[src/rtl/mem_arb_pkg.sv]
// mem_arb_pkg: constants shared by the data-memory arbiter, the memory model
// and the Micro_MIPS integration.
//   ADDR_W / DATA_W    : data-memory address and data widths
//   S_PIPE/S_EXT/S_ACK : arbiter state encoding (2'd3 is unused, decodes as S_PIPE)
//   cnt_width()        : bits needed to hold a counter saturating at max_val
package mem_arb_pkg;

  localparam int ADDR_W = 7;
  localparam int DATA_W = 32;

  localparam logic [1:0] S_PIPE = 2'd0;
  localparam logic [1:0] S_EXT  = 2'd1;
  localparam logic [1:0] S_ACK  = 2'd2;

  function automatic int cnt_width(input int max_val);
    return (max_val < 1) ? 1 : $clog2(max_val + 1);
  endfunction

endpackage

[src/rtl/arb_wait_cnt.sv]
// arb_wait_cnt: saturating starvation counter for the memory arbiter.
// Counts the cycles an external request has been blocked by pipeline traffic.
//   reloj  in   clock
//   resetM in   synchronous active-high reset
//   clr    in   clear (has priority over inc)
//   inc    in   increment, saturating at WAIT_MAX
//   cnt    out  current count
module arb_wait_cnt
  import mem_arb_pkg::*;
#(
  parameter int WAIT_MAX = 3,
  parameter int W        = cnt_width(WAIT_MAX)
) (
  input  logic         reloj,
  input  logic         resetM,
  input  logic         clr,
  input  logic         inc,
  output logic [W-1:0] cnt
);

  localparam logic [W-1:0] MAX_V = W'(WAIT_MAX);

  // NOTE: state is updated with non-blocking assignments so every flop samples
  // its inputs as they were before the edge, independent of block ordering.
  always_ff @(posedge reloj) begin
    if (resetM) begin
      cnt <= '0;
    end else if (clr) begin
      cnt <= '0;
    end else if (inc && cnt != MAX_V) begin
      cnt <= cnt + 1'b1;
    end
  end

endmodule

[src/rtl/mem_arb.sv]
// mem_arb: arbitrates the single data-memory port between the pipeline MEM
// stage (zero-latency owner by default) and an external loader/debug port.
// An external request is granted when the pipeline is idle, or forced through
// after WAIT_MAX blocked cycles; the grant costs one S_EXT cycle (pipeline
// stalled if active) followed by one S_ACK cycle that always goes back to the
// pipeline.
//   reloj, resetM                 clock, synchronous active-high reset
//   pipe_rd/wr/wh/dir/di, pipe_do MEM-stage request and read data
//   stall                         pipeline freeze (S_EXT with pipeline active)
//   ext_req/we/wh/dir/di          external request (held stable until ext_ack)
//   ext_ack, ext_do               one-cycle completion pulse and read data
//   mem_rd/wr/wh/dir/di, mem_do   data-memory port (async read, sync write)
module mem_arb
  import mem_arb_pkg::*;
#(
  parameter int WAIT_MAX = 3
) (
  input  logic              reloj,
  input  logic              resetM,
  input  logic              pipe_rd,
  input  logic              pipe_wr,
  input  logic              pipe_wh,
  input  logic [ADDR_W-1:0] pipe_dir,
  input  logic [DATA_W-1:0] pipe_di,
  output logic [DATA_W-1:0] pipe_do,
  output logic              stall,
  input  logic              ext_req,
  input  logic              ext_we,
  input  logic              ext_wh,
  input  logic [ADDR_W-1:0] ext_dir,
  input  logic [DATA_W-1:0] ext_di,
  output logic              ext_ack,
  output logic [DATA_W-1:0] ext_do,
  output logic              mem_rd,
  output logic              mem_wr,
  output logic              mem_wh,
  output logic [ADDR_W-1:0] mem_dir,
  output logic [DATA_W-1:0] mem_di,
  input  logic [DATA_W-1:0] mem_do
);

  localparam int                CNT_W  = cnt_width(WAIT_MAX);
  localparam logic [CNT_W-1:0]  WAIT_V = CNT_W'(WAIT_MAX);

  logic [1:0]       state;
  logic [1:0]       state_nx;
  logic             in_ext;
  logic             in_ack;
  logic             in_pipe;
  logic             pipe_act;
  logic             go_ext;
  logic             cnt_clr;
  logic             cnt_inc;
  logic             wr_raw;
  logic [CNT_W-1:0] wait_cnt;

  assign in_ext   = (state == S_EXT);
  assign in_ack   = (state == S_ACK);
  // The unused encoding 2'd3 falls into the pipeline-owner decode.
  assign in_pipe  = ~in_ext & ~in_ack;
  assign pipe_act = pipe_rd | pipe_wr;
  assign go_ext   = in_pipe & ext_req & (~pipe_act | (wait_cnt == WAIT_V));

  // Count only while a request is actually being blocked; drop the count once
  // the requester gives up or is granted.
  assign cnt_clr  = go_ext | (in_pipe & ~ext_req);
  assign cnt_inc  = in_pipe & ext_req & pipe_act;

  arb_wait_cnt #(
    .WAIT_MAX (WAIT_MAX),
    .W        (CNT_W)
  ) u_wait_cnt (
    .reloj  (reloj),
    .resetM (resetM),
    .clr    (cnt_clr),
    .inc    (cnt_inc),
    .cnt    (wait_cnt)
  );

  // NOTE: every output of a combinational block gets a default first, so no
  // path through the block leaves a signal unassigned and infers a latch.
  always_comb begin
    state_nx = S_PIPE;
    if (in_ext) begin
      state_nx = S_ACK;
    end else if (in_ack) begin
      state_nx = S_PIPE;
    end else if (go_ext) begin
      state_nx = S_EXT;
    end
  end

  always_ff @(posedge reloj) begin
    if (resetM) begin
      state   <= S_PIPE;
      ext_ack <= 1'b0;
      ext_do  <= '0;
    end else begin
      state   <= state_nx;
      ext_ack <= in_ext;
      if (in_ext && !ext_we) begin
        ext_do <= mem_do;
      end
    end
  end

  always_comb begin
    mem_rd  = pipe_rd;
    wr_raw  = pipe_wr;
    mem_wh  = pipe_wh;
    mem_dir = pipe_dir;
    mem_di  = pipe_di;
    if (in_ext) begin
      mem_rd  = ~ext_we;
      wr_raw  = ext_we;
      mem_wh  = ext_wh;
      mem_dir = ext_dir;
      mem_di  = ext_di;
    end
  end

  // Reset drops any write in flight, pipeline or external.
  assign mem_wr  = wr_raw & ~resetM;
  assign stall   = in_ext & pipe_act & ~resetM;
  assign pipe_do = mem_do;

endmodule

[config.mk]
export PLATFORM = asap7
export DESIGN_NAME = mem_arb
export DESIGN_NICKNAME = d
export VERILOG_FILES = /design/src/rtl/mem_arb_pkg.sv /design/src/rtl/arb_wait_cnt.sv /design/src/rtl/mem_arb.sv
export SDC_FILE = /design/constraint.sdc
export NUM_CORES = 1
export LEC_CHECK = 0
export ABC_CLOCK_PERIOD_IN_PS = 390
export CAP_MARGIN = 20
export CORE_MARGIN = 1
export CORE_UTILIZATION = 40
export CORNER = TC
export DETAILED_ROUTE_END_ITERATION = 8
export DONT_BUFFER_PORTS = 1
export HOLD_SLACK_MARGIN = 15.0
export PLACE_DENSITY = 0.6
export RECOVER_POWER = 50
export SLEW_MARGIN = 15
export SYNTH_ARGS = -nofsm -noshare
export SYNTH_HDL_FRONTEND = slang
export SYNTH_SLANG_ARGS = --single-unit
[constraint.sdc]
# times in ps, capacitances in fF
create_clock -name reloj -period 390 [get_ports reloj]
set_input_delay 78 -clock reloj [delete_from_list [all_inputs] [get_ports reloj]]
set_output_delay 78 -clock reloj [all_outputs]
set_load 10 [all_outputs]
==> results.yml, run 1 <==
die:
  die_w_um: 11.2
  dieArea_um2: 125
  start_util: 0.414
  ios: 226
  rows: 33
  coreArea_um2: 81.3
  fp.dieH_um: 11.2
global_route:
  grt.total_usage: 0.0822
  grt_max_degree: 35
  grt_overflow: 0
  grt_pass1_wl_um: 1320
  grt_pass1_vias: 2472
yosys:
  synthDistinctLibCells: 20
  yosysWarnings: 1
  synth.avg_cell_area_um2: 0.114
  async_reset_ff_frac: 0
  yosysSeqAreaShare: 0.312
  synth_flop_cell: "DFFHQNx1"
  synth_seq_cells: 36
  synth_area_um2: 33.6
  synth_cells: 296
  synth_nets: 414
cells_and_area:
  multi_input_area_um2: 16.0
  final_cells: 359
  syn_to_final_growth_pct: 12.2
  fillCellCount: 432
  drive_gt1_frac: 0.338
  postLayoutCoreUtil: 0.464
  register_area_um2: 10.5
  nets: 410
  num_antenna_cells: 0
detailed_routing:
  drc: 0
  ant_nets: 0
  first_pass_iters: 4
  viasPerCell: 7.62
  vias: 2734
  drt-total-wl_um: 903
  drt-wirelength-per-cell_um: 2.52
  drt_iter0_markers: 52
sta:
  skew_ps: 5.05
  fmax_ghz: 2.68
  fin_crit_sh: 0.956
  rsz0062_at_grt: "no"
  drv_slew: 0
  max-slew-margin-rel: 0.555
  setup_tns_ps: 0
  holdWs_ps: 27.6
  setup_viol_count_final: 0
  hold_violations: 0
  finalCriticalPeriod_ps: 373
  worst_pin_slew_ps: 142
critical_path:
  critPathBufInv: 2
  cpPeakStageDelay_ps: 107
  crit_cells: 4
  critPathTopFamily: "flip-flops"
  worstPathCellList: "BUFx3 > AND3x1 > AO21x1 > BUFx6f"
  critical_path_class: "reg2out"
  worstPathRequired_ps: 312
  arrival_ps: 295
  r2r_cells: 4
  endpoint_kind: "output pin"
  rrSetupSlack_ps: 142
  path_max_fanout: 24
  cp-start-kind: "flop"
  cpMaxStageDelayCell: "DFFHQNx1"
placement:
  hpwl_um: 698
  place_congestion: 0.557
  port_buffers: 0
  dpl.cell_count: 349
clocking:
  clk_latency_ps: 53
  root_buffer: "BUFx2"
  htreeDepth: 2
  tritoncts: "built"
  clockBufferDepth: 2
  clk_pin_slew_ps: 38
  numCtsBuffers: 5
  cts_sinks: 36
power_and_ir_drop:
  irDropWorstVdd_mv: 1.51
  power.density_nw_per_um2: 7280
  p_leak_nw: 36.7
  finalPower_mw: 0.275
min_path:
  holdCritPathClass: "in2reg"
  holdPathStages: 2
flow_run:
  drv_cap: 0
run_status:
  status: "complete, no violations"
cell usage after synthesis (2+ instances only):
| library cell | count | area share |
|---|---|---|
| BUFx2 | 52 | 0.11 |
| AND3x1 | 43 | 0.11 |
| AO21x1 | 41 | 0.11 |
| DFFHQNx1 | 36 | 0.31 |
| INVx1 | 35 | 0.046 |
| OA211x2 | 32 | 0.11 |
| OR4x1 | 32 | 0.097 |
| BUFx12f | 4 | 0.031 |
| BUFx3 | 4 | 0.010 |
| OA21x2 | 4 | 0.012 |
| NAND2x1 | 3 | 0.0078 |
| NOR2x1 | 2 | 0.0052 |
registers in the layout, indices dropped and copies added (netlist names):
signal          count
ext_do             32
ext_ack             1
state               1
u_wait_cnt.cnt      2
timing repair:
item | 4_1_cts | 5_1_grt
hold buffers | 2 | 0
gates resized for setup | 0 | 0
hold endpoints to repair | 2 | 0
setup buffers | 0 | 0
worst paths after layout:
kind / from / endpoint
max: ext_ack$_SDFF_PP0_ / mem_di[11]
min: resetM / state[0]$_SDFF_PP0_
max reg2reg: state[0]$_SDFF_PP0_ / u_wait_cnt.cnt[0]$_SDFFE_PP0P_
min reg2reg: u_wait_cnt.cnt[1]$_SDFFE_PP0P_ / u_wait_cnt.cnt[1]$_SDFFE_PP0P_
layout by cell type, fill, tap and decap left out, types with 4 or more instances in the layout:
master	Yosys	layout
OA21x2	4	4
OR4x1	32	32
AO21x1	41	41
OA211x2	32	32
AND3x1	43	43
DFFHQNx1	36	36
BUFx6f	1	41
BUFx2	52	8
BUFx3	4	6
INVx1	35	35
where the power goes:
| part | switching, mW | leakage (nW) | internal (mW) | total (mW) |
|---|---|---|---|---|
| clock network | 0.0402 | 0.938 | 0.0303 | 0.0705 |
| registers | 0.00119 | 7.92 | 0.112 | 0.113 |
| logic | 0.0586 | 27.9 | 0.0325 | 0.0911 |
| total | 0.100 | 36.7 | 0.175 | 0.275 |
layer usage:
| layer | vias up | wire, um | global-route usage |
|---|---|---|---|
| M7 | - | 0 | 0 |
| M6 | 0 | 0 | 0 |
| M5 | 0 | 74 | 0.0367 |
| M4 | 144 | 169 | 0.0503 |
| M3 | 299 | 362 | 0.154 |
| M2 | 1286 | 296 | 0.165 |
| M1 | 1005 | - | - |
layout make-up:
| class | instances | share of cell area |
|---|---|---|
| sequential | 36 | 0.278 |
| multi-input combinational | 162 | 0.424 |
| clock buffer | 7 | 0.0182 |
| timing repair buffer | 50 | 0.178 |
| tap | 66 | 0.0510 |
| clock inverter | 1 | 0.00309 |
| inverter | 37 | 0.0475 |
logic make-up (layout without fill, tap and decap cells):
family / after synthesis / after routing / synth area share
and+or+nand+nor: 82 / 82 / 0.231
DFF: 36 / 36 / 0.312
xor gates and xnor gates: 1 / 1 / 0.00477
buffers and inverters: 98 / 95 / 0.212
AOI/OAI and AO/OA: 79 / 79 / 0.240
through the flow:
step,setup slack [ps],area [um^2]
after floorplan,111,33.6
after global placement,82.9,36.8
after detailed placement,80.6,36.8
after CTS,15.4,37.8
after global routing,2.40,37.7
final,17.0,37.7
worst reg2reg max path, delay by kind of cell (launching register included):
family,cells,stage delay [ps]
simple gates,1,34
flops,1,66
compound gates,1,22
buf+inv,1,67
xor+xnor,1,52
(Power assumes the default switching activity.)
==> run 2: changes to the inputs <==
ABC_CLOCK_PERIOD_IN_PS = 400   (was 390)
HOLD_SLACK_MARGIN = 10.0   (was 15.0)
RECOVER_POWER = 25   (was 50)
clock period = 400 ps   (was 390 ps; I/O delays follow)
==> results.yml, run 2 (same netlist as run 1, synthesis figures left out) <==
run_status:
  status: "complete, no violations"
die:
  ios: 226
  fp.dieH_um: 11.2
  dieArea_um2: 125
  start_util: 0.414
  die_w_um: 11.2
  coreArea_um2: 81.3
  rows: 33
power_and_ir_drop:
  power.density_nw_per_um2: 7120
  seq_power_share: 0.412
  sw_frac_of_total: 0.364
  clockPowerShare: 0.257
  p_leak_nw: 36.6
  irDropWorstVdd_mv: 1.48
  p_comb_frac: 0.331
  p_int_mw: 0.170
  p_switching_mw: 0.0975
sta:
  drv_slew: 0
  hold_violations: 0
  max-slew-margin-rel: 0.542
  skew_ps: 5.09
  finalCriticalPeriod_ps: 375
  setup_tns_ps: 0
  fin_crit_sh: 0.937
  fmax_ghz: 2.67
  setup_viol_count_final: 0
  worst_pin_slew_ps: 147
  holdWs_ps: 14.7
  finalWorstSetupSlack_ps: 25.0
  rsz0062_at_grt: "no"
placement:
  dpl.cell_count: 349
  hpwl_um: 698
  dp_slack_ps: 88.6
  place_congestion: 0.557
  port_buffers: 0
min_path:
  hold_end: "u_wait_cnt.cnt[1]$_SDFFE_PP0P_"
  holdPathStages: 1
  holdCritPathClass: "in2reg"
  worstHoldStart: "resetM"
critical_path:
  r2r_cells: 4
  endpoint_kind: "output pin"
  arrival_ps: 295
  rr_endpoint: "u_wait_cnt.cnt[0]$_SDFFE_PP0P_"
  worstPathRequired_ps: 320
  path_max_fanout: 24
  cp-start-kind: "flop"
  reg2reg_from: "state[0]$_SDFF_PP0_"
  critical_path_class: "reg2out"
  rrSetupSlack_ps: 151
global_route:
  grt.total_usage: 0.0818
  grt_overflow: 0
  grt_max_degree: 35
  grt_pass1_wl_um: 1310
  grt_pass1_vias: 2465
cells_and_area:
  drive_gt1_frac: 0.333
  syn_to_final_growth_pct: 11.8
  layout_common_cells: "AND3x1 (43), AO21x1 (41), BUFx6f (41)"
  largest_reg_flops: 32
  nets: 408
  num_antenna_cells: 0
  postLayoutCoreUtil: 0.462
  top_regs: "ext_do: 32 flops, u_wait_cnt.cnt: 2 flops"
  largest_register: "ext_do"
  final_cells: 357
  layout_commonest_cell: "AND3x1"
detailed_routing:
  drt-total-wl_um: 901
  drt-wirelength-per-cell_um: 2.52
  first_pass_iters: 4
  m3RoutedLength_um: 363
  viasPerCell: 7.68
  wl_m4_um: 170
  drc: 0
  ant_nets: 0
  vias: 2742
  drt_iter0_markers: 63
  wl_m2_um: 292
clocking:
  clk_latency_ps: 53
  tritoncts: "built"
  cts_sinks: 36
  cts_setup_buffers: 0
  clockBufferDepth: 2
  hold_buffers: 0
  root_buffer: "BUFx2"
  clk_pin_slew_ps: 38
  numCtsBuffers: 5
  cts_resized: 0
  htreeDepth: 2
flow_run:
  drv_cap: 0
[run 2: critical path: stages, from the launching register on]
cell      delay, ps
DFFHQNx1        107
BUFx3            56
AND3x1           33
AO21x1           19
BUFx6f           24
[run 2: metrics by stage]
| stage | power [mW] | area, um^2 |
|---|---|---|
| 2_1_floorplan | 0.205 | 33.6 |
| 3_3_place_gp | 0.204 | 36.8 |
| 3_5_place_dp | 0.204 | 36.8 |
| 4_1_cts | 0.269 | 37.6 |
| 5_1_grt | 0.273 | 37.6 |
| 6_report | 0.268 | 37.6 |
[run 2: how the worst max path moves through the flow]
stage	startpoint	to
6_report	ext_ack$_SDFF_PP0_	mem_di[11]
5_1_grt	ext_ack$_SDFF_PP0_	mem_di[15]
4_1_cts	ext_ack$_SDFF_PP0_	mem_di[11]
3_5_place_dp	ext_ack$_SDFF_PP0_	mem_di[11]
3_3_place_gp	ext_ack$_SDFF_PP0_	mem_di[20]
2_1_floorplan	state[0]$_SDFF_PP0_	mem_di[0]
[run 2: routing by layer]
layer,vias up,part of all wire,GRT usage
M3,296,0.40,0.154
M7,-,0,0
M4,144,0.19,0.0516
M6,0,0,0
M1,1001,-,-
M2,1299,0.32,0.161
M5,2,0.082,0.0367
[run 2: power by group through the flow]
stage / Sequential [mW] / Clock (mW) / Combinational [mW]
floorplan: 0.115 / 0 / 0.0901
detailed placement: 0.115 / 0 / 0.0889
global route: 0.110 / 0.0728 / 0.0902
CTS: 0.110 / 0.0700 / 0.0890
global placement: 0.115 / 0 / 0.0888
finish: 0.110 / 0.0688 / 0.0885
[run 2: final cells by class]
cell class	count	area, um^2
clock buffers	7	0.685
clock inverters	1	0.117
inverters	37	1.79
flip-flops and latches	36	10.5
fillers	432	43.7
repair buffers	48	6.58
well taps	66	1.92
multi-input cells	162	16.0
==> run 3: changes to the inputs <==
CTS_BUF_LIST = BUFx8_ASAP7_75t_R   (was unset)
PLACE_DENSITY = 0.68   (was 0.6)
==> results.yml, run 3 (same netlist as run 1, synthesis figures left out) <==
run_status:
  status: "complete, no violations"
sta:
  fin_crit_sh: 0.940
  setup_tns_ps: 0
  hold_violations: 0
  max-slew-margin-rel: 0.609
  drv_slew: 0
  rsz0062_at_grt: "no"
  fmax_ghz: 2.66
  setup_viol_count_final: 0
  skew_ps: 2.00
  worst_pin_slew_ps: 125
  finalCriticalPeriod_ps: 376
clocking:
  cts_setup_buffers: 0
  cts_sinks: 36
  numCtsBuffers: 5
  cts_resized: 0
  tritoncts: "built"
  root_buffer: "BUFx8"
  htreeDepth: 2
  hold_buffers: 0
  clockBufferDepth: 2
  clk_latency_ps: 47
  clk_pin_slew_ps: 15
power_and_ir_drop:
  p_leak_nw: 36.9
  irDropWorstVdd_mv: 2.07
  power.density_nw_per_um2: 7620
  finalPower_mw: 0.289
min_path:
  holdCritPathClass: "in2reg"
  holdPathStages: 1
global_route:
  grt_overflow: 0
  grt.total_usage: 0.0789
  grt_max_degree: 42
  grt_pass1_vias: 2494
  grt_pass1_wl_um: 1270
critical_path:
  worstPathRequired_ps: 320
  rr_endpoint: "ext_do[8]$_SDFFE_PP0P_"
  arrival_ps: 296
  crit_start: "state[0]$_SDFF_PP0_"
  endpoint: "mem_rd"
  reg2reg_from: "state[0]$_SDFF_PP0_"
  r2r_cells: 4
  critical_path_class: "reg2out"
  path_max_fanout: 41
  endpoint_kind: "output pin"
  cp-start-kind: "flop"
  rrSetupSlack_ps: 150
detailed_routing:
  viasPerCell: 7.46
  drc: 0
  drt-total-wl_um: 876
  first_pass_iters: 3
  vias: 2654
  drt_iter0_markers: 98
  ant_nets: 0
  drt-wirelength-per-cell_um: 2.46
cells_and_area:
  syn_to_final_growth_pct: 12.6
  layout_common_cells: "AND3x1 (43), AO21x1 (41), BUFx6f (41)"
  drive_gt1_frac: 0.331
  num_antenna_cells: 0
  postLayoutCoreUtil: 0.466
  layout_commonest_cell: "AND3x1"
  largest_register: "ext_do"
  nets: 407
  largest_reg_flops: 32
  top_regs: "ext_do: 32 flops, u_wait_cnt.cnt: 2 flops"
flow_run:
  drv_cap: 0
die:
  rows: 33
  dieArea_um2: 125
  die_w_um: 11.2
  fp.dieH_um: 11.2
  ios: 226
  coreArea_um2: 81.3
  start_util: 0.414
placement:
  place_congestion: 0.559
  port_buffers: 0
  hpwl_um: 687
-- run 3: power breakdown --
group,leakage [nW],internal [mW],switching [mW],total [mW]
clock,1.53,0.0520,0.0361,0.0882
combinational,27.5,0.0313,0.0573,0.0886
sequential,7.92,0.111,0.000958,0.112
total,36.9,0.194,0.0944,0.289
-- run 3: how the worst min path moves through the flow --
stage | from | end | slack [ps]
finish | resetM | u_wait_cnt.cnt[1]$_SDFFE_PP0P_ | 28
global route | resetM | u_wait_cnt.cnt[1]$_SDFFE_PP0P_ | 30
CTS | resetM | u_wait_cnt.cnt[1]$_SDFFE_PP0P_ | 28
detailed placement | u_wait_cnt.cnt[1]$_SDFFE_PP0P_ | u_wait_cnt.cnt[1]$_SDFFE_PP0P_ | 57
global placement | u_wait_cnt.cnt[1]$_SDFFE_PP0P_ | u_wait_cnt.cnt[1]$_SDFFE_PP0P_ | 56
floorplan | u_wait_cnt.cnt[1]$_SDFFE_PP0P_ | u_wait_cnt.cnt[1]$_SDFFE_PP0P_ | 54
-- run 3: metal layers --
metal / global-route usage / routed length (um) / up-vias
M7: 0 / 0 / -
M6: 0 / 0 / 0
M5: 0.0307 / 67 / 0
M4: 0.0510 / 181 / 122
M3: 0.147 / 349 / 266
M2: 0.160 / 279 / 1267
M1: - / - / 999
-- run 3: final cells by class --
cell class | count | area (um^2)
Sequential cell | 36 | 10.5
Inverter | 37 | 1.79
Multi-Input combinational cell | 162 | 16.0
Fill cell | 414 | 43.4
Clock inverter | 2 | 0.117
Tap cell | 66 | 1.92
Timing Repair Buffer | 47 | 6.47
Clock buffer | 6 | 1.05
-- run 3: worst max-delay path, cell delays in order (launching register included) --
cell and delay, ps:
DFFHQNx1 59, INVx3 16, BUFx3 51, AND3x4 66
AO21x1 28, BUFx6f 24
-- run 3: through the flow --
step | area, um^2 | worst slack [ps] | instances | hold WS (ps)
6_report | 37.9 | 23.9 | 356 | 28.3
5_1_grt | 37.9 | 11.6 | 356 | 29.5
4_1_cts | 37.9 | 21.1 | 356 | 28.3
3_5_place_dp | 36.7 | 73.1 | 348 | 56.9
3_3_place_gp | 36.7 | 74.0 | 348 | 55.8
2_1_floorplan | 33.6 | 119 | 296 | 54.0
